$ cat src/rtl/pipe_pkg.sv
// Shared widths, NOP encoding and update-rule codes for the IF/ID stage register.
package pipe_pkg;

  localparam int PC_W_DEF   = 32;
  localparam int INST_W_DEF = 32;
  localparam int IM_W_DEF   = 12;

  // RV32I "addi x0, x0, 0"; handy as a BUBBLE_INST override
  localparam logic [31:0] NOP_INST = 32'h0000_0013;

  // Update rules in priority order, highest first
  localparam logic [2:0] RULE_CLEAR = 3'd0;
  localparam logic [2:0] RULE_FLUSH = 3'd1;
  localparam logic [2:0] RULE_DRAIN = 3'd2;
  localparam logic [2:0] RULE_STALL = 3'd3;
  localparam logic [2:0] RULE_PASS  = 3'd4;

endpackage

$ cat src/rtl/if_id_pipe_reg_sat_counter.sv
// Saturating event counter with synchronous clear; sticks at all-ones.
module sat_counter #(
  parameter int W = 16
) (
  input  logic         clk_i,
  input  logic         rst_i,
  input  logic         clr_i,
  input  logic         inc_i,
  output logic [W-1:0] cnt_o
);

  logic [W-1:0] r_cnt;

  always_ff @(posedge clk_i or posedge rst_i) begin
    if (rst_i) begin
      r_cnt <= '0;
    end else if (clr_i) begin
      r_cnt <= '0;
    end else if (inc_i && (r_cnt != {W{1'b1}})) begin
      r_cnt <= r_cnt + W'(1);
    end
  end

  assign cnt_o = r_cnt;

endmodule

$ cat src/rtl/if_id_pipe_reg.sv
// IF/ID pipeline register with valid bit, programmable-length flush,
// selectable stall behaviour and saturating stall/flush event counters.
module if_id_pipe_reg
  import pipe_pkg::*;
#(
  parameter int                PC_W           = PC_W_DEF,
  parameter int                INST_W         = INST_W_DEF,
  parameter int                IM_W           = IM_W_DEF,
  parameter int                FLUSH_CYCLES   = 2,
  parameter logic [INST_W-1:0] BUBBLE_INST    = '0,
  parameter bit                STALL_HOLD_ALL = 1'b0,
  parameter int                PERF_W         = 16
) (
  input  logic              clk_i,
  input  logic              rst_i,
  input  logic              start_i,
  input  logic [PC_W-1:0]   pc_i,
  input  logic [INST_W-1:0] inst_i,
  input  logic [IM_W-1:0]   pcIm_i,
  input  logic              valid_i,
  input  logic              hazard_i,
  input  logic              flush_i,
  output logic [PC_W-1:0]   pc_o,
  output logic [INST_W-1:0] inst_o,
  output logic [IM_W-1:0]   pcIm_o,
  output logic              valid_o,
  output logic              flushing_o,
  output logic [PERF_W-1:0] stall_cnt_o,
  output logic [PERF_W-1:0] flush_cnt_o
);

  localparam int CNT_W = $clog2(FLUSH_CYCLES + 1);
  localparam logic [CNT_W-1:0] FLUSH_LOAD = CNT_W'(FLUSH_CYCLES - 1);

  if ((FLUSH_CYCLES < 1) || (FLUSH_CYCLES > 15)) begin : g_bad_flush_cycles
    $error("if_id_pipe_reg: FLUSH_CYCLES must be within 1..15");
  end

  logic [PC_W-1:0]   r_pc;
  logic [INST_W-1:0] r_inst;
  logic [IM_W-1:0]   r_pcim;
  logic              r_valid;
  logic [CNT_W-1:0]  r_cnt;
  logic [2:0]        w_rule;
  logic [PERF_W-1:0] w_stall_cnt;
  logic [PERF_W-1:0] w_flush_cnt;

  always_comb begin
    w_rule = RULE_PASS;
    if (!start_i)             w_rule = RULE_CLEAR;
    else if (flush_i)         w_rule = RULE_FLUSH;
    else if (r_cnt != '0)     w_rule = RULE_DRAIN;
    else if (hazard_i)        w_rule = RULE_STALL;
  end

  always_ff @(posedge clk_i or posedge rst_i) begin
    if (rst_i) begin
      r_pc    <= '0;
      r_inst  <= '0;
      r_pcim  <= '0;
      r_valid <= 1'b0;
      r_cnt   <= '0;
    end else begin
      case (w_rule)
        RULE_CLEAR: begin
          r_pc    <= '0;
          r_inst  <= '0;
          r_pcim  <= '0;
          r_valid <= 1'b0;
          r_cnt   <= '0;
        end
        RULE_FLUSH, RULE_DRAIN: begin
          // PC keeps tracking fetch so decode sees where the redirect landed
          r_pc    <= pc_i;
          r_inst  <= BUBBLE_INST;
          r_pcim  <= '0;
          r_valid <= 1'b0;
          r_cnt   <= (w_rule == RULE_FLUSH) ? FLUSH_LOAD : r_cnt - CNT_W'(1);
        end
        RULE_STALL: begin
          if (!STALL_HOLD_ALL) begin
            r_pc   <= pc_i;
            r_pcim <= pcIm_i;
          end
        end
        default: begin
          r_pc    <= pc_i;
          r_inst  <= inst_i;
          r_pcim  <= pcIm_i;
          r_valid <= valid_i;
        end
      endcase
    end
  end

  sat_counter #(.W(PERF_W)) u_stall_cnt (
    .clk_i (clk_i),
    .rst_i (rst_i),
    .clr_i (w_rule == RULE_CLEAR),
    .inc_i (w_rule == RULE_STALL),
    .cnt_o (w_stall_cnt)
  );

  sat_counter #(.W(PERF_W)) u_flush_cnt (
    .clk_i (clk_i),
    .rst_i (rst_i),
    .clr_i (w_rule == RULE_CLEAR),
    .inc_i (w_rule == RULE_FLUSH),
    .cnt_o (w_flush_cnt)
  );

  assign pc_o        = r_pc;
  assign inst_o      = r_inst;
  assign pcIm_o      = r_pcim;
  assign valid_o     = r_valid;
  assign flushing_o  = (r_cnt != '0);
  assign stall_cnt_o = w_stall_cnt;
  assign flush_cnt_o = w_flush_cnt;

endmodule
$ cat config.mk
export PLATFORM = ihp-sg13g2
export DESIGN_NAME = if_id_pipe_reg
export DESIGN_NICKNAME = d
export VERILOG_FILES = /design/src/rtl/pipe_pkg.sv /design/src/rtl/if_id_pipe_reg_sat_counter.sv /design/src/rtl/if_id_pipe_reg.sv
export SDC_FILE = /design/constraint.sdc
export NUM_CORES = 1
export LEC_CHECK = 0
export ABC_AREA = 1
export BUFFER_PORTS_ARGS = -buffer_cell sg13g2_buf_2
export CORE_MARGIN = 22
export CORE_UTILIZATION = 31
export CTS_CLUSTER_DIAMETER = 50
export DETAILED_ROUTE_END_ITERATION = 12
export PLACE_DENSITY = 0.53
export SLEW_MARGIN = 15
export SYNTH_ARGS = -nofsm -noshare
export SYNTH_HDL_FRONTEND = slang
export SYNTH_HIERARCHICAL = 1
export SYNTH_SLANG_ARGS = --single-unit
$ cat constraint.sdc
create_clock -name clk_i -period 1.7 [get_ports clk_i]
set_input_delay 0 -clock clk_i [delete_from_list [all_inputs] [get_ports clk_i]]
set_output_delay 0 -clock clk_i [all_outputs]
set_load 0.005 [all_outputs]
# Word-level counts from Yosys, hierarchy flattened
# Index checks and enable logic that the tools add are counted.
totals:
  word_cells: 38
  inputBits: 82
  regBits: 111
  out_inout_bits: 110
classes:
  mux: 14
  n_eq_ne: 5
  add_sub_neg: 3
  n_reduce_logical: 9
ops:
  columns: ["cell", "count"]
  rows:
  - ["$mux W16", 4]
  - ["$pmux W32 S2", 1]
  - ["$add A16 B1 Y16 const B", 2]
  - ["$mux W32", 1]
  - ["$ne A16 B16 Y1 const B", 2]
  - ["$mux W12", 1]
  - ["$mux W3", 4]
  - ["$reduce_bool A2 Y1", 4]
  - ["$eq A3 B2 Y1 const B", 2]
  - ["$pmux W2 S2", 1]
  - ["$eq A3 B1 Y1 const B", 1]
  - ["$logic_not A3 Y1", 1]
  - ["$reduce_or A3 Y1", 1]
  - ["$logic_and A1 B1 Y1", 2]
  - ["$mux W2", 1]
  - ["$pmux W1 S2", 1]
  - ["$reduce_or A2 Y1", 1]
  - ["$sub A2 B1 Y2 const B", 1]

# Logic depth before layout (Yosys ltp)
# Gate-level depths: netlist of the first run.
logic_depth:
  word_depth: 8
  ltp_mapped: 12
  mapped_depth_nobuf: 12

# Modules after synthesis
# Netlist of the first run, hierarchy kept.
modules_own_cells:
  columns: ["module", "cells_per_inst", "area_per_inst_um2", "seq_area_each_um2", "n_inst"]
  rows:
  - ["if_id_pipe_reg", 383, 6345.0, 3870.1, 1]
  - ["sat_counter", 128, 1689.2, 783.8, 2]

# Worst setup path after synthesis of the first run
# No wires, ideal clock.
synth_path:
  path_type: "register to register"
  startpoint: "register u_flush_cnt.r_cnt[0], in the netlist u_flush_cnt/cnt_o[0]"
  endpoint: "register u_flush_cnt.r_cnt[14], in the netlist u_flush_cnt/cnt_o[14]"
  t_arrival_ns: 1.490
  period_less_slack_ns: 1.609
  setup_slack_ns: 0.091
  path_buffers: 1
  path_stages_with_launch: 13
  required_ns: 1.581
  setup_time_ns: 0.119
  path_cell_list: "dfrbpq_1 > nand2_2 > nor3_2 > nand4_1 > nor3_2 > nand4_1 > nor3_2 > nand3_1 > nand2_2 > nand2_2 > buf_4 > nand2_1 > nand2_1"
synth_between:
  elab_chain_cells: 3
  word_cells_on_any_way: 6
  cone_classes: "add/sub (1); eq/ne (1); mux (2); reduce/logical (2)"
synth_rtl:
  columns: ["item", "line", "rtl"]
  rows:
  - ["start: declaration", "if_id_pipe_reg_sat_counter.sv:12", "logic [W-1:0] r_cnt;"]
  - ["start signal: assignment", "if_id_pipe_reg_sat_counter.sv:20", "r_cnt <= r_cnt + W'(1);"]
  - ["$add A16 B1 Y16 or $ne A16 B16 Y1 (tied branches)", "if_id_pipe_reg_sat_counter.sv:20, if_id_pipe_reg_sat_counter.sv:19", null]
  - ["$mux W16 or $logic_and A1 B1 Y1 (tied branches)", "if_id_pipe_reg_sat_counter.sv:19", "end else if (inc_i && (r_cnt != {W{1'b1}})) begin"]
  - ["$mux W16 or $reduce_bool A2 Y1 (tied branches)", null, null]
# Several ways; a longest one is shown, not always the timed one. The select of a mux whose other input is x is not followed.
# A chain may end at the register's enable or synchronous reset.

# Worst setup path in the final report of the first run
layout_path:
  startpoint: "register u_flush_cnt.r_cnt[2], in the netlist u_flush_cnt/cnt_o[2]"
  endpoint: "register u_flush_cnt.r_cnt[9], in the netlist u_flush_cnt/cnt_o[9]"
# The elaborated chain is that of the path after synthesis.

==> results.sh, run 1 <==
export IMPL_htreeDepth=4
export IMPL_p_per_area_nw_per_um2=453
export IMPL_dr_pass1_iters=6
export IMPL_rsz0062_at_grt="no"
export IMPL_initial_utilization_pct=31.7
export IMPL_seqPwrFrac_pct=58.1
export IMPL_wl_per_cell_um=23.5
export IMPL_finalMaxSlewViolations=0
export IMPL_stdcell_area_um2=13800
export IMPL_dp_hpwl_um=18000
export IMPL_cp_required_ns=1.88
export IMPL_worst_slew_margin_rel_pct=90.1
export IMPL_layout_common_cells="buf_2, inv_1, nand2_1"
export IMPL_diodes=0
export IMPL_port_buffers=191
export IMPL_drc=0
export IMPL_switching_share_pct=15.4
export IMPL_first_iter_violations=161
export IMPL_drv_fanout=1
export IMPL_fin_crit_ns=1.56
export IMPL_p_total_w=0.00626
export IMPL_endpoint_kind="register"
export IMPL_power_switching_w=0.000966
export IMPL_cts_tree="built"
export IMPL_cts_buffer_depth=2
export IMPL_synth_cell_types=22
export IMPL_taps=0
export IMPL_synth_warnings=5
export IMPL_dpl_cell_area_um2=11500
export IMPL_layout_cells_non_filler=994
export IMPL_grt_pass1_wl_um=34900
export IMPL_vias=4825
export IMPL_max_cap_viol_count=0
export IMPL_placedCellCount=874
export IMPL_setup_tns_ns=0
export IMPL_numCtsBuffers=17
export IMPL_synthDominantCellAreaShare_pct=55.9
export IMPL_cts_sinks=111
export IMPL_wirelength_um=23400
export IMPL_fillers=1849
export IMPL_p_int_w=0.00529
export IMPL_die_x_um=221
export IMPL_p_leak_nw=1150
export IMPL_clockPowerShare_pct=34.2
export IMPL_crit_fanout=5
export IMPL_clock_latency_ns=0.30
export IMPL_yosys_area_top_type="dfrbpq_1"
export IMPL_setup_violations=0
export IMPL_cts_root_buf="buf_8"
export IMPL_die_area_um2=48900
export IMPL_clock_fmax_ghz=0.640
export IMPL_max_slew_worst_pin_slew_ns=0.249
export IMPL_antenna_found_initial=0
export IMPL_status="complete, but fails checks"
export IMPL_startpoint_type="register"
export IMPL_syn_inst=639
export IMPL_ir_drop_uv=5800
export IMPL_hold_path_class="input pin to register"
export IMPL_synthesis_nets=721
export IMPL_crit_type="register to register"
export IMPL_worstPathArrival_ns=1.74
export IMPL_synthTopCellsByArea="dfrbpq_1, nand2_1, nor2_1, inv_1, nor2_2"
export IMPL_gr_total_overflow=0
export IMPL_grt_max_degree=17
export IMPL_coreArea_um2=30700
export IMPL_io_pins=192
export IMPL_globalplace_congestion=0.557
export IMPL_die_h_um=221
export IMPL_layout_drive_gt1_share_pct=28.5
export IMPL_timing_final_crit_share_pct=91.9
export IMPL_hold_viol_final=0
export IMPL_rows=46
export IMPL_avgViaCountPerCell=4.85
export IMPL_synth_area_um2=9720
export IMPL_grt_pass1_vias=5043
export IMPL_violations="max-fanout violations"
export IMPL_grt_use_total_pct=6.39
export IMPL_area_growth_pct=42.1
export IMPL_layout_cells_most_common="buf_2"
export IMPL_ys_seq_area_share_pct=55.9
export IMPL_synth_seq_cells=111
export IMPL_p_comb_share_pct=7.7
export IMPL_post_synth_cell_area_avg_um2=15.2
export IMPL_ant_nets=0
export IMPL_fin_nets=1077
export IMPL_fin_skew_ns=0.00269
export IMPL_path_clk_slew_ns=0.03
## power groups by stage
stage                     clock network (W)  logic (W)  registers [W]
final                               0.00214   0.000480        0.00363
after global routing                0.00229   0.000529        0.00364
after CTS                           0.00220   0.000479        0.00363
after detailed placement                  0   0.000358        0.00367
after global placement                    0   0.000359        0.00366
after floorplan                           0   0.000193        0.00367
## critical path, stage by stage (launching register included)
cell	delay, ns
dfrbpq_2	0.20
inv_1	0.05
nor3_2	0.10
nand4_1	0.13
buf_1	0.11
nor3_2	0.08
nand4_1	0.10
buf_2	0.11
nor3_2	0.08
nand3_1	0.12
nand2_2	0.09
buf_1	0.12
nand3_1	0.09
nand2_1	0.05
## area by class of cell
class | count | area [µm²] | share of cell area, %
multi-input combinational | 369 | 3100 | 22.4
clock buffer | 17 | 749 | 5.42
clock inverter | 1 | 5.44 | 0.0394
timing repair buffer | 362 | 3770 | 27.3
sequential | 111 | 5450 | 39.4
inverter | 134 | 742 | 5.37
## synthesized netlist by cell type (all sizes together)
master,number
a21oi,4
buf,25
dfrbpq,111
inv,134
nand2,141
nand3,32
nand3b,1
nand4,6
nor2,133
nor2b,15
nor3,33
nor4,2
o21ai,2
## timing repair
action                                 in CTS  in global routing
hold buffers                               83                  0
gates resized for setup                     2                 16
endpoints found under the hold margin      81                  0
setup buffers                              13                  8
pin swaps                                   4                  9
setup endpoints to repair                  13                 30
## sequential cells by signal, indices dropped and copies added, names as in the netlist
register           flops
u_flush_cnt/cnt_o     16
pc_o                  32
r_cnt                  2
u_stall_cnt/cnt_o     16
pcIm_o                12
inst_o                32
valid_o                1
## through the flow
step / worst slack, ns / utilization (%) / hold slack, ns
after floorplan: 0.0911 / - / 0.0581
after global placement: 0.0796 / 37.5 / 0.147
after detailed placement: -0.0173 / 37.5 / 0.149
after CTS: 0.00429 / 44.7 / 0.00121
after global routing: 0.00138 / 45.0 / 0.0183
final: 0.137 / 45.0 / 0.00455
## logic make-up (layout without fill, tap and decap cells)
group	Yosys count	in the layout	synth area share, %
simple gates	363	363	31.2
compound gates	6	6	0.560
flops	111	111	55.9
buf+inv	159	514	12.3
## metal layers
metal	up-vias	part of all wire [%]	wire length [µm]	track usage [%]
Metal1	2685	-	-	-
Metal2	2112	54	12500	15.6
Metal3	28	46	10800	10.5
Metal4	0	0.45	105	0
Metal5	-	0	0	0
## worst paths after layout
path                                      start                   end  slack (ns)  depth (start not counted)
setup / recovery           u_flush_cnt/cnt_o[2]  u_flush_cnt/cnt_o[9]        0.14                         13
hold / removal                         hazard_i            inst_o[20]       0.005                          5
hold reg to reg                        r_cnt[0]              r_cnt[1]        0.28                          2
min in group asynchronous                 rst_i  u_flush_cnt/cnt_o[6]        0.32                          3
max in group asynchronous                 rst_i             pcIm_o[3]        0.76                          5
setup reg to reg           u_flush_cnt/cnt_o[2]  u_flush_cnt/cnt_o[9]        0.14                         13
Note: power is estimated with default switching activity, not from simulation.
==> run 2: changes to the inputs <==
--- a/config.mk
+++ b/config.mk
@@ -9,2 +9,3 @@
 export BUFFER_PORTS_ARGS = -buffer_cell sg13g2_buf_2
+export CORE_ASPECT_RATIO = 2
 export CORE_MARGIN = 22
==> constraint.sdc (replaced) <==
create_clock -name clk_i -period 1.7 [get_ports clk_i]
set_input_delay 0.17 -clock clk_i [delete_from_list [all_inputs] [get_ports clk_i]]
set_output_delay 0.17 -clock clk_i [all_outputs]
set_load 0.005 [all_outputs]
==> run 2 against run 1 <==
Net effect:
- the run still ends with max-fanout violations unresolved
- global-route usage is 0.28 points lower
- cell area fell by 5.4%
- clock skew rose by 0.0030 ns
==> results.sh, run 2 (same netlist as run 1, synthesis figures left out) <==
export IMPL_register_area_um2=5440
export IMPL_cp_slowest_cell="dfrbpq_2"
export IMPL_clock_fmax_ghz=0.634
export IMPL_setup_tns_ns=0
export IMPL_layout_common_cells="buf_2, inv_1, nand2_1"
export IMPL_r2r_worst_path_cells=11
export IMPL_cp_required_ns=1.88
export IMPL_worstPathArrival_ns=1.76
export IMPL_hold_path_class="input pin to register"
export IMPL_clockPowerShare_pct=34.8
export IMPL_die_x_um=169
export IMPL_fin_crit_ns=1.58
export IMPL_timing_final_crit_share_pct=92.9
export IMPL_cp_cell_sequence="nand2_2 -> nor3_2 -> nand4_1 -> nor3_2 -> nand4_1 -> nor3_2 -> nand3_1 -> nand2_2 -> buf_4 -> nand3_1 -> nand2_1"
export IMPL_cts_tree="built"
export IMPL_drc=0
export IMPL_endpoint_kind="register"
export IMPL_cp_common_cell="nor3_2"
export IMPL_cts_buffer_depth=2
export IMPL_rows=66
export IMPL_p_comb_share_pct=6.7
export IMPL_layout_drive_gt1_share_pct=30.9
export IMPL_ir_drop_uv=6020
export IMPL_multi_input_area_um2=3130
export IMPL_dp_hpwl_um=18300
export IMPL_setup_violations=0
export IMPL_detailroute_wirelength_metal4_um=109
export IMPL_cts_root_buf="buf_8"
export IMPL_wl_per_cell_um=24.3
export IMPL_fin_skew_ns=0.00569
export IMPL_crit_type="register to register"
export IMPL_fin_nets=1023
export IMPL_area_growth_pct=34.4
export IMPL_grt_max_degree=17
export IMPL_wirelength_um=22800
export IMPL_path_clk_slew_ns=0.03
export IMPL_finalMaxSlewViolations=0
export IMPL_clock_latency_ns=0.30
export IMPL_max_slew_worst_pin_slew_ns=0.279
export IMPL_r2r_setup_slack_ns=0.12
export IMPL_gr_total_overflow=0
export IMPL_ant_nets=0
export IMPL_r2r_end="u_flush_cnt/cnt_o[5]"
export IMPL_endpoint="u_flush_cnt/cnt_o[5]"
export IMPL_vias=4586
export IMPL_die_h_um=294
export IMPL_diodes=0
export IMPL_initial_utilization_pct=31.2
export IMPL_worst_slew_margin_rel_pct=88.9
export IMPL_numCtsBuffers=17
export IMPL_io_pins=192
export IMPL_seqPwrFrac_pct=58.5
export IMPL_globalplace_congestion=0.550
export IMPL_grt_pass1_vias=4661
export IMPL_grt_pass1_wl_um=33400
export IMPL_power_switching_w=0.000971
export IMPL_p_int_w=0.00524
export IMPL_regToRegStartpoint="u_flush_cnt/cnt_o[1]"
export IMPL_antenna_found_initial=0
export IMPL_hold_viol_final=0
export IMPL_drv_fanout=1
export IMPL_dr_pass1_iters=4
export IMPL_max_cap_viol_count=0
export IMPL_p_leak_nw=1200
export IMPL_fillers=1979
export IMPL_dr_wl_metal3_um=10100
export IMPL_die_area_um2=49800
export IMPL_switching_share_pct=15.6
export IMPL_cp_startpoint="u_flush_cnt/cnt_o[1]"
export IMPL_startpoint_type="register"
export IMPL_avgViaCountPerCell=4.88
export IMPL_p_total_w=0.00621
export IMPL_crit_fanout=8
export IMPL_rsz0062_at_grt="yes"
export IMPL_taps=0
export IMPL_port_buffers=191
export IMPL_critPathMaxStageDelay_ns=0.21
export IMPL_status="complete, but fails checks"
export IMPL_grt_use_total_pct=6.10
export IMPL_coreArea_um2=31100
export IMPL_htreeDepth=4
export IMPL_wl_metal2_um=12600
export IMPL_violations="max-fanout violations"
export IMPL_cts_sinks=111
export IMPL_layout_cells_most_common="buf_2"
export IMPL_first_iter_violations=149
export IMPL_p_per_area_nw_per_um2=475
-- run 2: cell types whose count changed in the layout (fill, tap and decap cells not counted), sizes merged --
cell,change
dlygate4sd3,-46
buf,-8
-- run 2: what timing repair did --
action                                  4_1_cts  5_1_grt
hold buffers                                 27       10
resized for setup                             0       26
endpoints found under the setup margin        0       29
setup buffers                                 0        8
hold endpoints to repair                     27       10
-- run 2: power by group through the flow --
| stage | combinational, W | clock [W] | sequential [W] |
|---|---|---|---|
| 2_1_floorplan | 0.000193 | 0 | 0.00367 |
| 3_3_place_gp | 0.000361 | 0 | 0.00366 |
| 3_5_place_dp | 0.000361 | 0 | 0.00366 |
| 4_1_cts | 0.000402 | 0.00224 | 0.00363 |
| 5_1_grt | 0.000464 | 0.00231 | 0.00363 |
| 6_report | 0.000417 | 0.00216 | 0.00363 |
-- run 2: worst min path at each step --
stage                  start       end  slack [ns]  cells past startpoint
detailed placement  r_cnt[0]  r_cnt[1]        0.28                      2
CTS                 pc_i[25]  pc_o[25]      0.0001                      3
global placement    r_cnt[0]  r_cnt[1]        0.28                      2
floorplan            flush_i  r_cnt[1]        0.23                      1
finish              pc_i[19]  pc_o[19]        0.02                      3
global route        pc_i[14]  pc_o[14]       0.002                      3
-- run 2: layout make-up --
class | instances | share of cell area [%]
clock inverter | 1 | 0.0417
clock buffer | 17 | 5.73
inverter | 134 | 5.69
multi-input combinational | 369 | 24.0
sequential | 111 | 41.6
timing repair buffer | 308 | 22.9
-- run 2: critical path, delay by kind of cell, from the launching register on --
kind	cells	cell delay [ns]
simple gates	10	1.14
flops	1	0.21
buf+inv	1	0.13
-- run 2: per-stage QoR --
step | cell area (µm²) | setup WS (ns) | hold slack [ns] | util, % | cells
floorplan | 9730 | 0.0911 | 0.228 | - | 639
detailed placement | 11500 | 0.0786 | 0.282 | 37.1 | 877
CTS | 12700 | 0.0616 | 0.000137 | 40.9 | 922
global route | 13100 | -0.0467 | 0.00249 | 42.0 | 940
finish | 13100 | 0.122 | 0.0212 | 42.0 | 940
global placement | 11500 | 0.106 | 0.280 | 37.1 | 877
-- run 2: metal layers --
layer	share of wire [%]	up-vias	global-route usage, %
Metal1	-	2574	-
Metal2	55	1992	15.7
Metal3	44	20	9.45
Metal4	0.48	0	0
Metal5	0	-	0
==> run 3: changes to the inputs <==
- CAP_MARGIN: default -> 20
- PLACE_DENSITY: 0.53 -> default
- PLACE_DENSITY_LB_ADDON: default -> 0.05
==> run 3 against run 2 <==
Net effect:
- the run still ends with max-fanout violations unresolved
- flip-flop and latch count is the same
- setup slack lost 0.028 ns
- largest cell class unchanged
- maximum frequency shrank 1.7%
- critical endpoint is now u_stall_cnt/cnt_o[6]
- cell area grew 0.36%
==> results.sh, run 3 (same netlist as run 1, synthesis figures left out) <==
export IMPL_status="complete, but fails checks"
export IMPL_violations="max-fanout violations"
export IMPL_wl_per_cell_um=25.1
export IMPL_endpoint_kind="register"
export IMPL_seqPwrFrac_pct=58.5
export IMPL_hold_viol_final=0
export IMPL_globalplace_congestion=0.552
export IMPL_endpoint="u_stall_cnt/cnt_o[6]"
export IMPL_cp_required_ns=1.88
export IMPL_worst_slew_margin_rel_pct=89.8
export IMPL_fin_nets=1030
export IMPL_first_iter_violations=192
export IMPL_timing_final_crit_share_pct=94.5
export IMPL_setup_violations=0
export IMPL_vias=4646
export IMPL_detailroute_wirelength_metal4_um=145
export IMPL_clock_latency_ns=0.30
export IMPL_area_growth_pct=34.9
export IMPL_wl_metal2_um=12900
export IMPL_grt_pass1_vias=4866
export IMPL_crit_type="register to register"
export IMPL_r2r_worst_path_cells=12
export IMPL_fin_skew_ns=0.00387
export IMPL_die_h_um=294
export IMPL_port_buffers=191
export IMPL_htreeDepth=4
export IMPL_ant_nets=0
export IMPL_max_cap_viol_count=0
export IMPL_stdcell_area_um2=13100
export IMPL_avgViaCountPerCell=4.91
export IMPL_dp_hpwl_um=19200
export IMPL_rows=66
export IMPL_switching_share_pct=15.6
export IMPL_taps=0
export IMPL_cts_buffer_depth=2
export IMPL_gr_total_overflow=0
export IMPL_numCtsBuffers=17
export IMPL_initial_utilization_pct=31.2
export IMPL_power_switching_w=0.000972
export IMPL_coreArea_um2=31100
export IMPL_cp_startpoint="u_stall_cnt/cnt_o[0]"
export IMPL_diodes=0
export IMPL_dr_pass1_iters=4
export IMPL_io_pins=192
export IMPL_ir_drop_uv=6660
export IMPL_drc=0
export IMPL_layout_common_cells="buf_2, inv_1, nand2_1"
export IMPL_dr_wl_metal3_um=10700
export IMPL_grt_pass1_wl_um=34700
export IMPL_dpl_cell_area_um2=11500
export IMPL_die_area_um2=49800
export IMPL_antenna_found_initial=0
export IMPL_hold_path_class="input pin to register"
export IMPL_fin_crit_ns=1.61
export IMPL_cts_sinks=111
export IMPL_cts_root_buf="buf_8"
export IMPL_r2r_setup_slack_ns=0.09
export IMPL_clockPowerShare_pct=34.7
export IMPL_die_x_um=169
export IMPL_cts_tree="built"
export IMPL_holdPathStages=3
export IMPL_cp_slowest_cell="dfrbpq_1"
export IMPL_path_clk_slew_ns=0.03
export IMPL_p_comb_share_pct=6.9
export IMPL_grt_use_total_pct=6.43
export IMPL_p_per_area_nw_per_um2=474
export IMPL_setup_tns_ns=0
export IMPL_regToRegStartpoint="u_stall_cnt/cnt_o[0]"
export IMPL_grt_max_degree=17
export IMPL_timing_hold_ws_ns=0.0204
export IMPL_crit_fanout=8
export IMPL_p_leak_nw=1190
export IMPL_finalMaxSlewViolations=0
export IMPL_clock_fmax_ghz=0.623
export IMPL_critPathMaxStageDelay_ns=0.19
export IMPL_cp_depth=12
export IMPL_p_int_w=0.00524
export IMPL_cp_cell_sequence="nand2_2 -> nor3_2 -> nand4_1 -> nor3_2 -> nand4_1 -> nor3_2 -> nand3_1 -> nand2_2 -> nand2_2 -> buf_8 -> nand2_1 -> nand2_1"
export IMPL_wirelength_um=23800
export IMPL_layout_drive_gt1_share_pct=30.4
export IMPL_r2r_end="u_stall_cnt/cnt_o[6]"
export IMPL_drv_fanout=1
export IMPL_rsz0062_at_grt="yes"
export IMPL_startpoint_type="register"
export IMPL_max_slew_worst_pin_slew_ns=0.256
export IMPL_worst_path_buf_inv=1
export IMPL_worstPathArrival_ns=1.79
export IMPL_path_delay_family="simple AND/OR/NAND/NOR gates"
export IMPL_layout_cells_most_common="buf_2"
==> run 3: cell count changes in the layout (fill, tap and decap cells not counted), moves of 2 or more <==
| cell | change |
|---|---|
| buf_1 | +6 |
| dfrbpq_1 | -4 |
| nand2_2 | -10 |
| buf_2 | +3 |
| buf_8 | +2 |
| nand2_1 | +10 |
| buf_4 | -4 |
| dfrbpq_2 | +4 |
==> run 3: power by group through the flow <==
| stage | Clock (W) | Combinational [W] | Sequential (W) |
|---|---|---|---|
| after floorplan | 0 | 0.000193 | 0.00367 |
| after global placement | 0 | 0.000362 | 0.00367 |
| after detailed placement | 0 | 0.000367 | 0.00367 |
| after CTS | 0.00221 | 0.000404 | 0.00363 |
| after global routing | 0.00230 | 0.000475 | 0.00364 |
| final | 0.00215 | 0.000426 | 0.00364 |
==> run 3: per-layer routing <==
layer / vias up / part of all wire [%] / GRT usage (%)
Metal2: 2024 / 54 / 15.9
Metal3: 25 / 45 / 10.4
Metal5: - / 0 / 0
Metal4: 0 / 0.61 / 0.0729
Metal1: 2597 / - / -
==> run 3: area by class of cell <==
| type | instances | area (µm²) |
|---|---|---|
| fillers | 2029 | 18000 |
| flip-flops and latches | 111 | 5450 |
| multi-input cells | 369 | 3110 |
| repair buffers | 315 | 3050 |
| clock buffers | 17 | 749 |
| inverters | 134 | 746 |
| clock inverters | 1 | 5.44 |
==> run 3: how the worst min path moves through the flow <==
stage                  start       end
floorplan            flush_i  r_cnt[1]
global placement    r_cnt[0]  r_cnt[1]
detailed placement  r_cnt[0]  r_cnt[1]
CTS                  pc_i[9]   pc_o[9]
global route         flush_i  r_cnt[1]
finish               pc_i[9]   pc_o[9]
==> run 3: what timing repair did <==
item,4_1_cts,5_1_grt
endpoints found under the setup margin,0,29
setup buffers,0,18
endpoints found under the hold margin,25,12
hold buffers,25,12
gates resized for setup,0,23
==> run 3: through the flow <==
stage               instances  utilization (%)  power (W)  worst slack, ns
global route              947             42.1    0.00641          -0.0250
floorplan                 639                -    0.00386           0.0911
CTS                       917             40.8    0.00625           0.0725
finish                    947             42.1    0.00622           0.0938
global placement          874             37.0    0.00403            0.129
detailed placement        874             37.0    0.00403           0.0798
==> run 3: worst min-delay path, delay by kind of cell <==
| kind | cells | cell delay [ns] |
|---|---|---|
| simple gates | 1 | 0.03 |
| buf+inv | 2 | 0.08 |
